### config.mk
export PLATFORM = asap7
export DESIGN_NAME = melody_sequencer
export DESIGN_NICKNAME = d
export VERILOG_FILES = /design/src/rtl/melody_sequencer.sv
export SDC_FILE = /design/constraint.sdc
export NUM_CORES = 1
export LEC_CHECK = 0
export ABC_AREA = 1
export BUFFER_PORTS_ARGS = -buffer_cell BUFx4_ASAP7_75t_R
export CORE_UTILIZATION = 40
export CORNER = TC
export DETAILED_ROUTE_END_ITERATION = 12
export SLEW_MARGIN = 10
export SYNTH_ARGS = -nofsm -noshare
export SYNTH_HDL_FRONTEND = slang
export SYNTH_SLANG_ARGS = --single-unit
### constraint.sdc
# times in ps, capacitances in fF
create_clock -name clk -period 420 [get_ports clk]
set_input_delay 84 -clock clk [delete_from_list [all_inputs] [get_ports clk]]
set_output_delay 84 -clock clk [all_outputs]
set_load 3 [all_outputs]
### src/rtl/melody_sequencer.sv
// Fixed 25-entry melody sequencer: LOAD/NOTE/SPACE FSM stepping a note ROM on a tick timebase.
// Optional feature macro MELODY_TEMPO_SEL_EN adds a 2-bit tempo input (tick period = TICK_CYCLES >> tempo).
module melody_sequencer #(
  parameter int unsigned TICK_CYCLES = 683593
) (
  input  logic       clk,
  input  logic       rst,
  input  logic       run,
  input  logic       restart,
`ifdef MELODY_TEMPO_SEL_EN
  input  logic [1:0] tempo,
`endif
  output logic [2:0] note,
  output logic       gate,
  output logic       note_start,
  output logic [4:0] melody_pos,
  output logic       loop_done
);

  typedef enum logic [1:0] {
    S_LOAD  = 2'd0,
    S_NOTE  = 2'd1,
    S_SPACE = 2'd2
  } state_t;

  localparam logic [19:0] TICK_W = 20'(TICK_CYCLES);

  // ROM entry as {note[2:0], long}
  function automatic logic [3:0] rom_entry(input logic [4:0] idx);
    logic [3:0] v;
    case (idx)
      5'd0:    v = {3'd1, 1'b1};
      5'd1:    v = {3'd0, 1'b1};
      5'd2:    v = {3'd3, 1'b0};
      5'd3:    v = {3'd2, 1'b1};
      5'd4:    v = {3'd5, 1'b0};
      5'd5:    v = {3'd3, 1'b0};
      5'd6:    v = {3'd4, 1'b0};
      5'd7:    v = {3'd5, 1'b1};
      5'd8:    v = {3'd5, 1'b1};
      5'd9:    v = {3'd4, 1'b1};
      5'd10:   v = {3'd3, 1'b1};
      5'd11:   v = {3'd3, 1'b0};
      5'd12:   v = {3'd4, 1'b0};
      5'd13:   v = {3'd5, 1'b0};
      5'd14:   v = {3'd4, 1'b0};
      5'd15:   v = {3'd2, 1'b0};
      5'd16:   v = {3'd1, 1'b0};
      5'd17:   v = {3'd0, 1'b0};
      5'd18:   v = {3'd2, 1'b0};
      5'd19:   v = {3'd1, 1'b0};
      5'd20:   v = {3'd4, 1'b0};
      5'd21:   v = {3'd3, 1'b0};
      5'd22:   v = {3'd5, 1'b0};
      5'd23:   v = {3'd4, 1'b0};
      5'd24:   v = {3'd5, 1'b0};
      default: v = {3'd1, 1'b1};
    endcase
    return v;
  endfunction

  state_t      r_state, w_state_nxt;
  logic [19:0] r_tick_cnt, w_tick_cnt_nxt;
  logic [2:0]  r_dur_cnt, w_dur_cnt_nxt;
  logic [4:0]  r_pos, w_pos_nxt;
  logic [2:0]  r_note, w_note_nxt;
  logic        r_note_start, w_note_start_nxt;
  logic        r_loop_done, w_loop_done_nxt;
  logic [19:0] w_period;
  logic        w_tick;
  logic [3:0]  w_entry;
  logic [3:0]  w_entry_next;
  logic [4:0]  w_pos_inc;
  logic [2:0]  w_dur_limit;

  assign w_tick = run && (r_state != S_LOAD) && (r_tick_cnt == (w_period - 20'd1));

`ifdef MELODY_TEMPO_SEL_EN
  logic [1:0]  r_tempo;
  logic [19:0] w_shift;

  assign w_shift  = TICK_W >> r_tempo;
  assign w_period = (w_shift == 20'd0) ? 20'd1 : w_shift;

  // Tempo only changes at tick boundaries or while waiting in LOAD
  always_ff @(posedge clk) begin
    if (rst) begin
      r_tempo <= 2'd0;
    end else if ((r_state == S_LOAD) || w_tick) begin
      r_tempo <= tempo;
    end else begin
      r_tempo <= r_tempo;
    end
  end
`else
  assign w_period = TICK_W;
`endif

  assign w_entry      = rom_entry(r_pos);
  assign w_pos_inc    = (r_pos == 5'd24) ? 5'd0 : (r_pos + 5'd1);
  assign w_entry_next = rom_entry(w_pos_inc);
  assign w_dur_limit  = w_entry[0] ? 3'd6 : 3'd2;

  // Next-state and next-value logic; restart overrides everything else
  always_comb begin
    w_state_nxt      = r_state;
    w_tick_cnt_nxt   = r_tick_cnt;
    w_dur_cnt_nxt    = r_dur_cnt;
    w_pos_nxt        = r_pos;
    w_note_nxt       = r_note;
    w_note_start_nxt = 1'b0;
    w_loop_done_nxt  = 1'b0;
    if (restart) begin
      w_state_nxt    = S_LOAD;
      w_tick_cnt_nxt = 20'd0;
      w_dur_cnt_nxt  = 3'd0;
      w_pos_nxt      = 5'd0;
      w_note_nxt     = 3'd1;
    end else begin
      case (r_state)
        S_LOAD: begin
          if (run) begin
            w_state_nxt      = S_NOTE;
            w_tick_cnt_nxt   = 20'd0;
            w_dur_cnt_nxt    = 3'd0;
            w_note_start_nxt = 1'b1;
          end else begin
            w_state_nxt = S_LOAD;
          end
        end
        S_NOTE: begin
          if (!run) begin
            w_state_nxt = S_NOTE;
          end else if (w_tick) begin
            w_tick_cnt_nxt = 20'd0;
            if (r_dur_cnt == w_dur_limit) begin
              w_state_nxt   = S_SPACE;
              w_dur_cnt_nxt = 3'd0;
            end else begin
              w_dur_cnt_nxt = r_dur_cnt + 3'd1;
            end
          end else begin
            w_tick_cnt_nxt = r_tick_cnt + 20'd1;
          end
        end
        S_SPACE: begin
          if (!run) begin
            w_state_nxt = S_SPACE;
          end else if (w_tick) begin
            w_tick_cnt_nxt   = 20'd0;
            w_state_nxt      = S_NOTE;
            w_pos_nxt        = w_pos_inc;
            w_note_nxt       = w_entry_next[3:1];
            w_note_start_nxt = 1'b1;
            w_loop_done_nxt  = (r_pos == 5'd24);
          end else begin
            w_tick_cnt_nxt = r_tick_cnt + 20'd1;
          end
        end
        default: begin
          w_state_nxt    = S_LOAD;
          w_tick_cnt_nxt = 20'd0;
          w_dur_cnt_nxt  = 3'd0;
          w_pos_nxt      = 5'd0;
          w_note_nxt     = 3'd1;
        end
      endcase
    end
  end

  // State and datapath registers
  always_ff @(posedge clk) begin
    if (rst) begin
      r_state      <= S_LOAD;
      r_tick_cnt   <= 20'd0;
      r_dur_cnt    <= 3'd0;
      r_pos        <= 5'd0;
      r_note       <= 3'd1;
      r_note_start <= 1'b0;
      r_loop_done  <= 1'b0;
    end else begin
      r_state      <= w_state_nxt;
      r_tick_cnt   <= w_tick_cnt_nxt;
      r_dur_cnt    <= w_dur_cnt_nxt;
      r_pos        <= w_pos_nxt;
      r_note       <= w_note_nxt;
      r_note_start <= w_note_start_nxt;
      r_loop_done  <= w_loop_done_nxt;
    end
  end

  assign note       = r_note;
  assign gate       = (r_state == S_NOTE) && run;
  assign note_start = r_note_start;
  assign melody_pos = r_pos;
  assign loop_done  = r_loop_done;

endmodule

==> out/metrics.sh, run 1 <==
CTS.SINK_COUNT=36
FLOORPLAN.ROWS=35
PLACE_CONGESTION=0.546
CELL_WITH_THE_BIGGEST_INDIVIDUAL_DELAY_ON_THE_CRITICAL_PATH='DFFHQNx1'
TIMING.FINAL.CRIT_SHARE_PCT=83.9
DETAILEDPLACEMENTHPWL_UM=469
SYNTH_CELLS=317
TIMING.CRITICAL_PATH.TO_TYPE='flip-flop'
GLOBALROUTEOVERFLOWTOTAL=0
SYNTH.LARGEST_AREA_CELL='DFFHQNx1'
SYNTH.FF_LATCH_COUNT=36
FIN_TOTAL_PWR_W=0.000196
REG2REG_SETUP_SLACK_PS=67
DRT-INITIAL-DRC-COUNT=30
PRECTSSETUPSLACK_PS=73.5
CRITICAL_PATH.STARTPOINT='r_state[1]'
YOSYS_WARNINGS=1
FIRST_GLOBAL_VIAS=2283
CAP_VIOLATIONS=0
IRDROPWORSTVDD_uV=2080
TIMING_HOLD_VIOLATIONS_FINAL=0
SYNTH_COMMON_CELLS='INVx1 (55), NAND2x1 (38), DFFHQNx1 (36)'
REGISTER_AREA_UM2=10.5
POWER.INTERNAL_W=0.000152
CRIT_PATH_MAX_FANOUT=8
RUN_STATUS='finished clean'
SYNTHFLOPTYPE='DFFHQNx1'
WHS_PATH_DEPTH=2
POWER_FRAC_SEQ_PCT=51.9
CP-START-KIND='flip-flop'
TOT_GR_TRACK_USE_PCT=5.50
SYNTHARSTFLOPSHARE_PCT=0
NUMBER_OF_SETUP_BUFFERS_ADDED_AFTER_CTS=0
MAX_SLEW_VIOLATION_COUNT=0
WL_PER_CELL_UM=1.40
P_PER_AREA_nW_PER_UM2=4810
ANT_NETS=0
SETUP_VIOL=0
WORST_CLOCK_SKEW_PS=6.73
ROUTE.VIAS.TOTAL=2321
WORST_HOLD_STARTPOINT='run'
CTS_MADE_BUFFERS=5
MIN_PATH_TYPE='input pin to flip-flop'
START_UTIL_PCT=40.8
SWITCHINGPOWER_W=0.0000439
MAX_STAGE_DELAY_PS=94
FMAX_GHz=2.84
POST-SYNTH-TOP-AREA-FRACTION_PCT=28.5
FINALWORSTSETUPSLACK_PS=67.5
GRT_FIRST_PASS_WIRELENGTH_UM=990
DIE_H_UM=11.6
TIMING.SETUP.CRITICAL_PATH_CLASS='flip-flop to flip-flop'
FLOORPLAN.IO_PINS=15
SYN_NETS=321
YS_TYPES=33
SEQ_TOTAL_AREA_YOSYS_PCT=28.5
GRT_SETUP_UNREPAIRED='false'
CTSLONGESTPATHBUFFERS=2
CORE_AREA_UM2=90.3
TIMING.SLEW.HEADROOM_PCT=61.3
SYN_AREA_PER_CELL_UM2=0.116
WORST_SETUP_HOLD_PATH_CLK_SLEW_PS=40
SETUP_TOTAL_NEGATIVE_SLACK_PS=0
LEAKAGE_nW=37.7
DESIGN.DIE.AREA_UM2=135
POST-ROUTE-DRC-COUNT=0
AVGVIACOUNTPERCELL=5.75
CRITPATHREQUIREDTIME_PS=460
PWR-SHARE-COMB_PCT=5.7
MULTI_INPUT_COMB_AREA_UM2=22.7
TRITONCTS='done'
CLOCK_TREE.ROOT_CELL='BUFx2'
CTS_HOLD_BUFFERS=0
SYNTHESIS.AREA_UM2=36.9
LAYOUT.NETS=337
POST-ROUTE-MIN-PERIOD_PS=353
REG2REGPATHDEPTH=11
DIE-WIDTH_UM=11.6
RR_STARTPOINT='r_state[1]'
FILLERINSTANCES=482
CRIT_CHAIN='NOR2x2 > NOR2x2 > INVx4 > NAND2x2 > NOR3x2 > NAND3x2 > NOR2x2 > NAND2x2 > INVx4 > NAND2x2 > AND3x2'
POWER.SWITCHING_FRACTION_PCT=22.4
AREA_GROWTH_PCT=10.5
POST_CTS_SIZING_COUNT=0
CLOCK_TREE.HTREE_LEVEL_COUNT=2
WORST-SLEW-PIN-TRANSITION_PS=124
TIMING.CRITICAL_PATH.ARRIVAL_PS=393
CLK-INSERTION-DELAY-LATE_PS=55
NETLIST_TOP_CELLS_AREA='DFFHQNx1 (28%), NAND2x1 (9.0%), NOR2x1 (8.3%)'
PORT_BUFFERS=14
DR.PASS1.ITERS=3
CLOCKPOWERSHARE_PCT=42.4
ANTENNA_CELLS_INSERTED=0
MAXIMUM_NUMBER_OF_PINS_ON_ONE_NET_BEFORE_GLOBAL_ROUTE_REPAIR=16
SYNTH_MOST_COMMON_CELL='INVx1'
FINAL_LAYOUT_SIZE_SUFFIX_GT1_SHARE_PCT=25.1
FIN_HOLD_WS_PS=52.9
DETAIL_ROUTE.WIRELENGTH_UM=566
-- sequential cells by signal, indices dropped and copies added, names as in the netlist --
name / cells
w_entry: 1
note_start: 1
melody_pos: 5
r_dur_cnt: 3
note: 3
r_tick_cnt: 20
r_state: 2
loop_done: 1
-- layout make-up --
| type | instances | area share, % |
|---|---|---|
| Timing Repair Buffer | 17 | 4.15 |
| Multi-Input combinational cell | 214 | 55.8 |
| Clock buffer | 7 | 2.47 |
| Clock inverter | 1 | 0.179 |
| Inverter | 59 | 6.62 |
| Sequential cell | 36 | 25.8 |
| Tap cell | 70 | 5.01 |
-- metrics by stage --
step | util [%] | area (µm²) | cells
floorplan | - | 36.9 | 317
global placement | 43.9 | 39.7 | 396
detailed placement | 43.9 | 39.7 | 396
CTS | 45.1 | 40.7 | 404
global route | 45.1 | 40.7 | 404
finish | 45.1 | 40.7 | 404
-- final timing paths --
kind | end
setup / recovery | r_tick_cnt[15]
setup reg to reg | r_tick_cnt[15]
hold reg to reg | r_tick_cnt[16]
hold / removal | note_start
-- placed cells by master, fill, tap and decap left out --
master,count
INVx2,2
AND3x1,20
INVx4,2
OR4x1,1
NAND3x1,7
AND4x1,1
AND2x4,1
NOR2x2,7
NOR3x2,1
OAI21x1,24
BUFx3,3
INVx3,1
BUFx24,1
OR2x2,1
OA211x2,4
NOR3x1,3
AOI211x1,1
BUFx10,1
NAND3x2,1
NAND2x2,5
XNOR2x2,2
AND3x2,1
OR3x1,4
XOR2x2,6
NAND2x1,38
BUFx4,14
AND2x2,14
AO21x1,11
DFFHQNx1,36
OA21x2,12
AND5x1,2
BUFx2,5
NOR2x1,35
AOI21x1,12
INVx1,55
-- logic make-up (layout without fill, tap and decap cells) --
group,after synthesis,after routing,share of synthesized area (%)
XOR/XNOR,8,8,3.48
buffers and inverters,67,84,9.89
flip-flops,36,36,28.5
AND/OR/NAND/NOR,142,142,39.1
AO/OA/AOI/OAI,64,64,19.1
-- power by group through the flow --
stage,logic [W],clock network (W),registers (W)
global route,0.0000118,0.0000870,0.000102
global placement,0.0000113,0,0.000106
finish,0.0000112,0.0000831,0.000102
floorplan,0.00000929,0,0.000106
CTS,0.0000113,0.0000846,0.000102
detailed placement,0.0000113,0,0.000106
-- critical path, delay by kind of cell (launching register included) --
family,cells,cell delay [ps]
flops,1,94
buf+inv,2,27
simple gates,9,213
-- layer usage --
metal	wire [µm]	share of wire (%)	GRT usage (%)	vias up
M1	-	-	-	1029
M2	245	43	12.2	1225
M3	283	50	11.5	55
M4	24	4.2	1.51	12
M5	12	2.1	1.38	0
M6	0	0	0	0
M7	0	0	0	-
Note: power is estimated with default switching activity, not from simulation.
==> run 2: changes to the inputs <==
--- a/config.mk
+++ b/config.mk
@@ -5,7 +5,7 @@
 export SDC_FILE = /design/constraint.sdc
 export NUM_CORES = 1
 export LEC_CHECK = 0
-export ABC_AREA = 1
+export ABC_AREA = 0
 export BUFFER_PORTS_ARGS = -buffer_cell BUFx4_ASAP7_75t_R
 export CORE_UTILIZATION = 40
 export CORNER = TC
==> constraint.sdc (replaced) <==
# times in ps, capacitances in fF
create_clock -name clk -period 300 [get_ports clk]
set_input_delay 60 -clock clk [delete_from_list [all_inputs] [get_ports clk]]
set_output_delay 60 -clock clk [all_outputs]
set_load 3 [all_outputs]
==> run 2 against run 1 <==
The flow now finishes with violations (negative setup slack). First-iteration DRC count is 150% higher. Clock skew is 0.96 ps lower. Clock power is 41% higher. Wire length is 6.0% higher. Sequential share of layout area is 0.30 points higher. Combinational power is 17% higher. Worst hold slack better by 5.0 ps. Count of clock-buffer cells in the layout stayed put. Design area is 1.0% lower. Critical endpoint is now w_entry[0]. Largest cell class unchanged. Highest routed layer unchanged.
==> out/metrics.sh, run 2 <==
GLOBALROUTEM4UTIL_PCT=1.40
MOST_FREQUENT_CELLS_IN_THE_LAYOUT='BUFx3 (51), DFFHQNx1 (35), AND3x1 (29)'
LEADING_CELL_TYPE_IN_THE_LAYOUT_FILL_AND_TAPS_EXCLUDED='BUFx3'
MAX_SLEW_VIOLATION_COUNT=0
SYNTH_CELLS=262
AVGVIACOUNTPERCELL=6.38
SYN_NETS=266
CTS_HOLD_BUFFERS=0
CRIT_PATH_MAX_FANOUT=5
PLACE_CONGESTION=0.547
FLOORPLAN.ROWS=32
RUN_STATUS='complete, but fails checks'
CTS_MADE_BUFFERS=5
CP-START-KIND='flip-flop'
FINALWORSTSETUPSLACK_PS=-20.9
POST-SYNTH-TOP-AREA-FRACTION_PCT=32.9
RR_STARTPOINT='r_tick_cnt[4]'
CLK-INSERTION-DELAY-LATE_PS=55
M2_USAGE_PCT=13.0
GRT_FIRST_PASS_WIRELENGTH_UM=979
PORT_BUFFERS=14
CORE_AREA_UM2=77.0
NETLIST_TOP_CELLS_AREA='DFFHQNx1 (33%), AND3x1 (8.2%), NAND2x1 (7.7%)'
MIN_PATH_TYPE='input pin to flip-flop'
CRITICAL_PATH.STARTPOINT='r_tick_cnt[4]'
NUMPLACEDINSTANCES=367
TOT_GR_TRACK_USE_PCT=6.12
CLOCK_TREE.HTREE_LEVEL_COUNT=2
MAX_STAGE_DELAY_PS=65
SYNTHFLOPTYPE='DFFHQNx1'
SYNTH_MOST_COMMON_CELL='DFFHQNx1'
FIN_HOLD_WS_PS=57.9
TIMING.CRITICAL_PATH.ARRIVAL_PS=359
P_PER_AREA_nW_PER_UM2=6740
POST-ROUTE-MIN-PERIOD_PS=321
YS_TYPES=34
WORST_CLOCK_SKEW_PS=5.76
WORST-SLEW-PIN-TRANSITION_PS=62.5
FAILING_CHECKS='negative setup slack'
AREA_GROWTH_PCT=26.2
TIMING.SLEW.HEADROOM_PCT=80.5
DR.PASS1.ITERS=2
GRT_SETUP_UNREPAIRED='true'
CTS.SINK_COUNT=36
TIMING_HOLD_VIOLATIONS_FINAL=0
LAYOUT.NETS=324
ANTENNA_CELLS_INSERTED=0
PRECTSSETUPSLACK_PS=-53.4
GRT_PEAK_USE_LAYER='M3'
TRITONCTS='done'
CP_TOP_FAMILY='simple AND/OR/NAND/NOR gates'
FINAL_LAYOUT_SIZE_SUFFIX_GT1_SHARE_PCT=41.7
CLOCK_TREE.ROOT_CELL='BUFx2'
LEAKAGE_nW=45.2
TIMING.CRITICAL_PATH.TO_TYPE='flip-flop'
TIMING.FINAL.CRIT_SHARE_PCT=107
GLOBALROUTEOVERFLOWTOTAL=0
CRIT_CHAIN='BUFx3 > NAND2x1 > OR5x1 > OR5x1 > AO22x2 > AOI22x1 > AOI211x1 > AOI211x1'
SEQ_TOTAL_AREA_YOSYS_PCT=32.9
ROUTE.VIAS.TOTAL=2458
SETUP_VIOL=9
WL_PER_CELL_UM=1.56
SYNTHARSTFLOPSHARE_PCT=0
DETAILEDPLACEMENTHPWL_UM=458
IRDROPWORSTVDD_uV=2430
POST-ROUTE-DRC-COUNT=0
SYNTH.LARGEST_AREA_CELL='DFFHQNx1'
SYNTH.FF_LATCH_COUNT=36
ANT_NETS=0
START_UTIL_PCT=41.5
DESIGN.DIE.AREA_UM2=120
WORST_HOLD_STARTPOINT='run'
SYNTH_COMMON_CELLS='DFFHQNx1 (36), AND3x1 (30), INVx1 (28), NAND2x1 (28)'
DIE_H_UM=10.9
LARGEST_REGISTER_FFS=20
FMAX_GHz=3.12
CAP_VIOLATIONS=0
NON_FILLER_INSTANCE_COUNT_AFTER_LAYOUT=385
FLOORPLAN.IO_PINS=15
SYNTHESIS.AREA_UM2=31.9
YOSYS_WARNINGS=1
CRITPATHREQUIREDTIME_PS=339
DIE-WIDTH_UM=10.9
SYN_AREA_PER_CELL_UM2=0.122
FIRST_GLOBAL_VIAS=2269
GLOBALROUTEM3UTIL_PCT=13.3
DRT-INITIAL-DRC-COUNT=74
DETAIL_ROUTE.WIRELENGTH_UM=600
TIMING.SETUP.CRITICAL_PATH_CLASS='flip-flop to flip-flop'
WORST_SETUP_HOLD_PATH_CLK_SLEW_PS=39
MAXIMUM_NUMBER_OF_PINS_ON_ONE_NET_BEFORE_GLOBAL_ROUTE_REPAIR=16
CTSLONGESTPATHBUFFERS=2
CRIT_BUF_INV=1
CELL_WITH_THE_BIGGEST_INDIVIDUAL_DELAY_ON_THE_CRITICAL_PATH='OR5x1'
TOP_REGISTER='r_tick_cnt'
==> run 2: cell count changes after synthesis, moves of 6 or more <==
cell	before	now
NOR2x1	35	10
AOI21x1	12	2
OR3x1	4	12
AND3x1	20	30
INVx1	55	28
NAND3x1	7	0
BUFx2	3	14
OAI21x1	24	6
AND4x1	1	7
NAND2x1	38	28
OR2x2	1	8
NOR2x2	7	0
==> run 2: final timing paths <==
check / endpoint / slack [ps] / cells past startpoint
worst max register to register: w_entry[0] / -21 / 8
worst max-delay path: w_entry[0] / -21 / 8
worst min-delay path: r_state[0] / 58 / 4
worst min register to register: r_tick_cnt[9] / 75 / 2
==> run 2: layout make-up <==
cell class,instances,area [µm²]
clock buffers,7,1.01
clock inverters,1,0.0729
fillers,417,36.7
inverters,28,1.22
multi-input cells,181,19.3
flip-flops and latches,36,10.5
well taps,64,1.87
repair buffers,68,6.33
==> run 2: cell families (layout without fill, tap and decap cells) <==
kind of cell / Yosys count / after routing / synth area share [%]
and+or+nand+nor: 125 / 125 / 36.3
buffers and inverters: 45 / 104 / 8.76
AOI/OAI and AO/OA: 49 / 49 / 18.5
DFF: 36 / 36 / 32.9
xor gates and xnor gates: 7 / 7 / 3.56
==> run 2: through the flow <==
stage          total power, W  setup TNS, ps  area, µm²  util (%)
5_1_grt              0.000278           -194       40.3      52.4
4_1_cts              0.000273          -98.7       39.5      51.3
6_report             0.000272          -83.6       40.3      52.4
3_3_place_gp         0.000161           -324       37.7      49.0
3_5_place_dp         0.000161           -326       37.7      49.0
2_1_floorplan        0.000157           -533       32.1         -
==> run 2: repair_timing <==
| item | 4_1_cts | 5_1_grt |
|---|---|---|
| hold endpoints to repair | 0 | 0 |
| setup endpoints to repair | 18 | 16 |
| gates resized for setup | 3 | 4 |
| setup buffers | 6 | 8 |
| pin swaps | 17 | 11 |
==> run 2: worst min-delay path: cells and delay by family <==
kind	cells	cell delay [ps]
buf+inv	3	53
compound gates	1	18
==> run 2: layer usage <==
metal	part of all wire, %	wire length, µm
M6	0	0
M4	5.3	32
M5	1.8	11
M3	53	319
M7	0	0
M2	39	236
==> run 2: report_power, final <==
| group | switching, W | internal [W] |
|---|---|---|
| Combinational | 0.00000709 | 0.00000602 |
| Clock | 0.0000520 | 0.0000652 |
| Sequential | 0.000000313 | 0.000141 |
==> run 3: changes to the inputs <==
--- a/config.mk
+++ b/config.mk
@@ -9,7 +9,9 @@
 export BUFFER_PORTS_ARGS = -buffer_cell BUFx4_ASAP7_75t_R
 export CORE_UTILIZATION = 40
 export CORNER = TC
+export CTS_BUF_LIST = BUFx8_ASAP7_75t_R
 export DETAILED_ROUTE_END_ITERATION = 12
+export GPL_TIMING_DRIVEN = 0
 export SLEW_MARGIN = 10
 export SYNTH_ARGS = -nofsm -noshare
 export SYNTH_HDL_FRONTEND = slang
==> run 3 against run 2 <==
The run still ends with negative setup slack unresolved. Combinational power is 5% lower. Wire length rose by 1.8%. Utilization decreased by 1.5 points. Worst hold slack worse by 2.9 ps. Clock skew fell by 3.1 ps. First-iteration DRC count rose by 32%. Fmax is 1.9% lower. Power decreased by 3.2%. Global-route usage increased by 0.17 points. Critical endpoint is now r_tick_cnt[19]. Largest power group unchanged.
==> out/metrics.sh, run 3 (same netlist as run 2, synthesis figures left out) <==
RUN_STATUS='complete, but fails checks'
FAILING_CHECKS='negative setup slack'
RR_STARTPOINT='r_state[0]'
CTS_MADE_BUFFERS=5
GLOBALROUTEM3UTIL_PCT=13.4
WORST_SETUP_HOLD_PATH_CLK_SLEW_PS=16
LEAKAGE_nW=42.3
AVGVIACOUNTPERCELL=6.59
WL_M4_UM=32
CLK-INSERTION-DELAY-LATE_PS=48
CRIT_CHAIN='OR2x6 > AO21x2 > OR5x1 > OR4x2 > OR5x1 > XNOR2x1 > AND2x4'
CRITICAL_PATH.STARTPOINT='r_state[0]'
MAXIMUM_NUMBER_OF_PINS_ON_ONE_NET_BEFORE_GLOBAL_ROUTE_REPAIR=11
MAX_SLEW_VIOLATION_COUNT=0
REGISTER_AREA_UM2=10.5
TIMING.CRITICAL_PATH.TO_TYPE='flip-flop'
CRIT-REG2REG-CAPTURE='r_tick_cnt[19]'
CLOCK_TREE.HTREE_LEVEL_COUNT=2
WHS_PATH_DEPTH=3
DETAIL_ROUTE.WIRELENGTH_UM=611
M3WIRELENGTH_UM=318
PATH_COMMON_CELL='OR5x1'
ANT_NETS=0
TIMING_HOLD_VIOLATIONS_FINAL=0
M2_USAGE_PCT=13.9
FIRST_GLOBAL_VIAS=2250
GRT_FIRST_PASS_WIRELENGTH_UM=1000
DIE_H_UM=10.9
FLOORPLAN.ROWS=32
AREA_GROWTH_PCT=22.6
MULTI_INPUT_COMB_AREA_UM2=19.4
ANTENNA_CELLS_INSERTED=0
CTSLONGESTPATHBUFFERS=2
DIE-WIDTH_UM=10.9
WORST_HOLD_STARTPOINT='restart'
CELL_WITH_THE_BIGGEST_INDIVIDUAL_DELAY_ON_THE_CRITICAL_PATH='DFFHQNx1'
GRT_PEAK_USE_LAYER='M2'
SETUP_VIOL=7
TIMING.SLEW.HEADROOM_PCT=76.5
CORE_AREA_UM2=77.0
GLOBALROUTEM4UTIL_PCT=1.56
GRT_SETUP_UNREPAIRED='true'
DR.PASS1.ITERS=3
PRECTSSETUPSLACK_PS=-99.5
PORT_BUFFERS=13
PLACE_CONGESTION=0.559
FMAX_GHz=3.06
WORST-SLEW-PIN-TRANSITION_PS=75.1
FILLERINSTANCES=424
DETAILEDPLACEMENTHPWL_UM=426
CRIT_PATH_MAX_FANOUT=7
FINAL_LAYOUT_SIZE_SUFFIX_GT1_SHARE_PCT=39.9
CTS.SINK_COUNT=36
CTS_HOLD_BUFFERS=0
ROUTE.VIAS.TOTAL=2450
REG2REGPATHDEPTH=7
CAP_VIOLATIONS=0
WORST_CLOCK_SKEW_PS=2.69
CP-START-KIND='flip-flop'
POST-ROUTE-DRC-COUNT=0
ROUTED_LENGTH_ON_M2_UM=250
LAYOUT.NETS=312
TOP_REGISTER='r_tick_cnt'
FINALWORSTSETUPSLACK_PS=-27.2
LARGEST_REGISTER_FFS=20
CRITPATHREQUIREDTIME_PS=344
MAX_STAGE_DELAY_PS=58
TOT_GR_TRACK_USE_PCT=6.29
CRIT_BUF_INV=0
WHS_ENDPOINT='melody_pos[4]'
IRDROPWORSTVDD_uV=2540
GLOBALROUTEOVERFLOWTOTAL=0
CLOCK_TREE.ROOT_CELL='BUFx8'
MIN_PATH_TYPE='input pin to flip-flop'
TIMING.SETUP.CRITICAL_PATH_CLASS='flip-flop to flip-flop'
DESIGN.DIE.AREA_UM2=120
TRITONCTS='done'
START_UTIL_PCT=41.5
TIMING.FINAL.CRIT_SHARE_PCT=109
TIMING.CRITICAL_PATH.ARRIVAL_PS=371
REG2REG_SETUP_SLACK_PS=-27
POST-ROUTE-MIN-PERIOD_PS=327
CP_TOP_FAMILY='simple AND/OR/NAND/NOR gates'
FIN_HOLD_WS_PS=55.0
MOST_FREQUENT_CELLS_IN_THE_LAYOUT='DFFHQNx1 (33), BUFx3 (31), INVx1 (29), AND3x1 (29), NAND2x1 (27)'
FLOORPLAN.IO_PINS=15
P_PER_AREA_nW_PER_UM2=6720
DRT-INITIAL-DRC-COUNT=98
WL_PER_CELL_UM=1.64
LEADING_CELL_TYPE_IN_THE_LAYOUT_FILL_AND_TAPS_EXCLUDED='DFFHQNx1'
-- run 3: cell types whose count changed in the layout (fill, tap and decap cells not counted), sizes merged --
cell | before | now
INV | 29 | 30
BUF | 75 | 61
-- run 3: power by group --
part / leakage (nW) / internal, W / switching [W] / total, W
registers: 8.03 / 0.000143 / 0.000000516 / 0.000144
logic: 33.0 / 0.00000549 / 0.00000699 / 0.0000125
clock network: 1.27 / 0.0000582 / 0.0000487 / 0.000107
total: 42.3 / 0.000207 / 0.0000562 / 0.000263
-- run 3: worst register-to-register path: stages (launching register included) --
cell      delay [ps]
DFFHQNx1          58
OR2x6             32
AO21x2            25
OR5x1             52
OR4x2             58
OR5x1             53
XNOR2x1           27
AND2x4            19
-- run 3: worst max path at each step --
| stage | endpoint | cells past startpoint |
|---|---|---|
| final | r_tick_cnt[19] | 7 |
| after global routing | r_tick_cnt[19] | 7 |
| after CTS | r_tick_cnt[19] | 8 |
| after detailed placement | r_tick_cnt[19] | 8 |
| after global placement | r_tick_cnt[19] | 8 |
| after floorplan | r_tick_cnt[19] | 9 |
-- run 3: metal layers --
metal	vias up	share of wire, %
M4	17	5.2
M1	1001	-
M7	-	0
M5	0	1.6
M2	1355	41
M6	0	0
M3	77	52
-- run 3: timing repair --
action / CTS / global route
endpoints found under the setup margin: 26 / 20
pin swaps: 20 / 18
setup buffers: 20 / 11
resized for setup: 12 / 6
-- run 3: final cells by class --
cell class	instances	area share, %
well taps	64	4.76
repair buffers	43	10.1
inverters	28	3.13
clock buffers	5	2.23
flip-flops and latches	36	26.9
plain buffers	13	3.01
multi-input cells	181	49.6
clock inverters	2	0.261
-- run 3: through the flow --
step	util (%)	area [µm²]	setup TNS [ps]	power [W]	std cells
2_1_floorplan	-	32.1	-533	0.000157	262
3_3_place_gp	45.9	35.3	-907	0.000160	339
3_5_place_dp	45.9	35.3	-926	0.000160	339
4_1_cts	49.8	38.3	-202	0.000265	365
5_1_grt	50.9	39.2	-178	0.000269	372
6_report	50.9	39.2	-112	0.000263	372
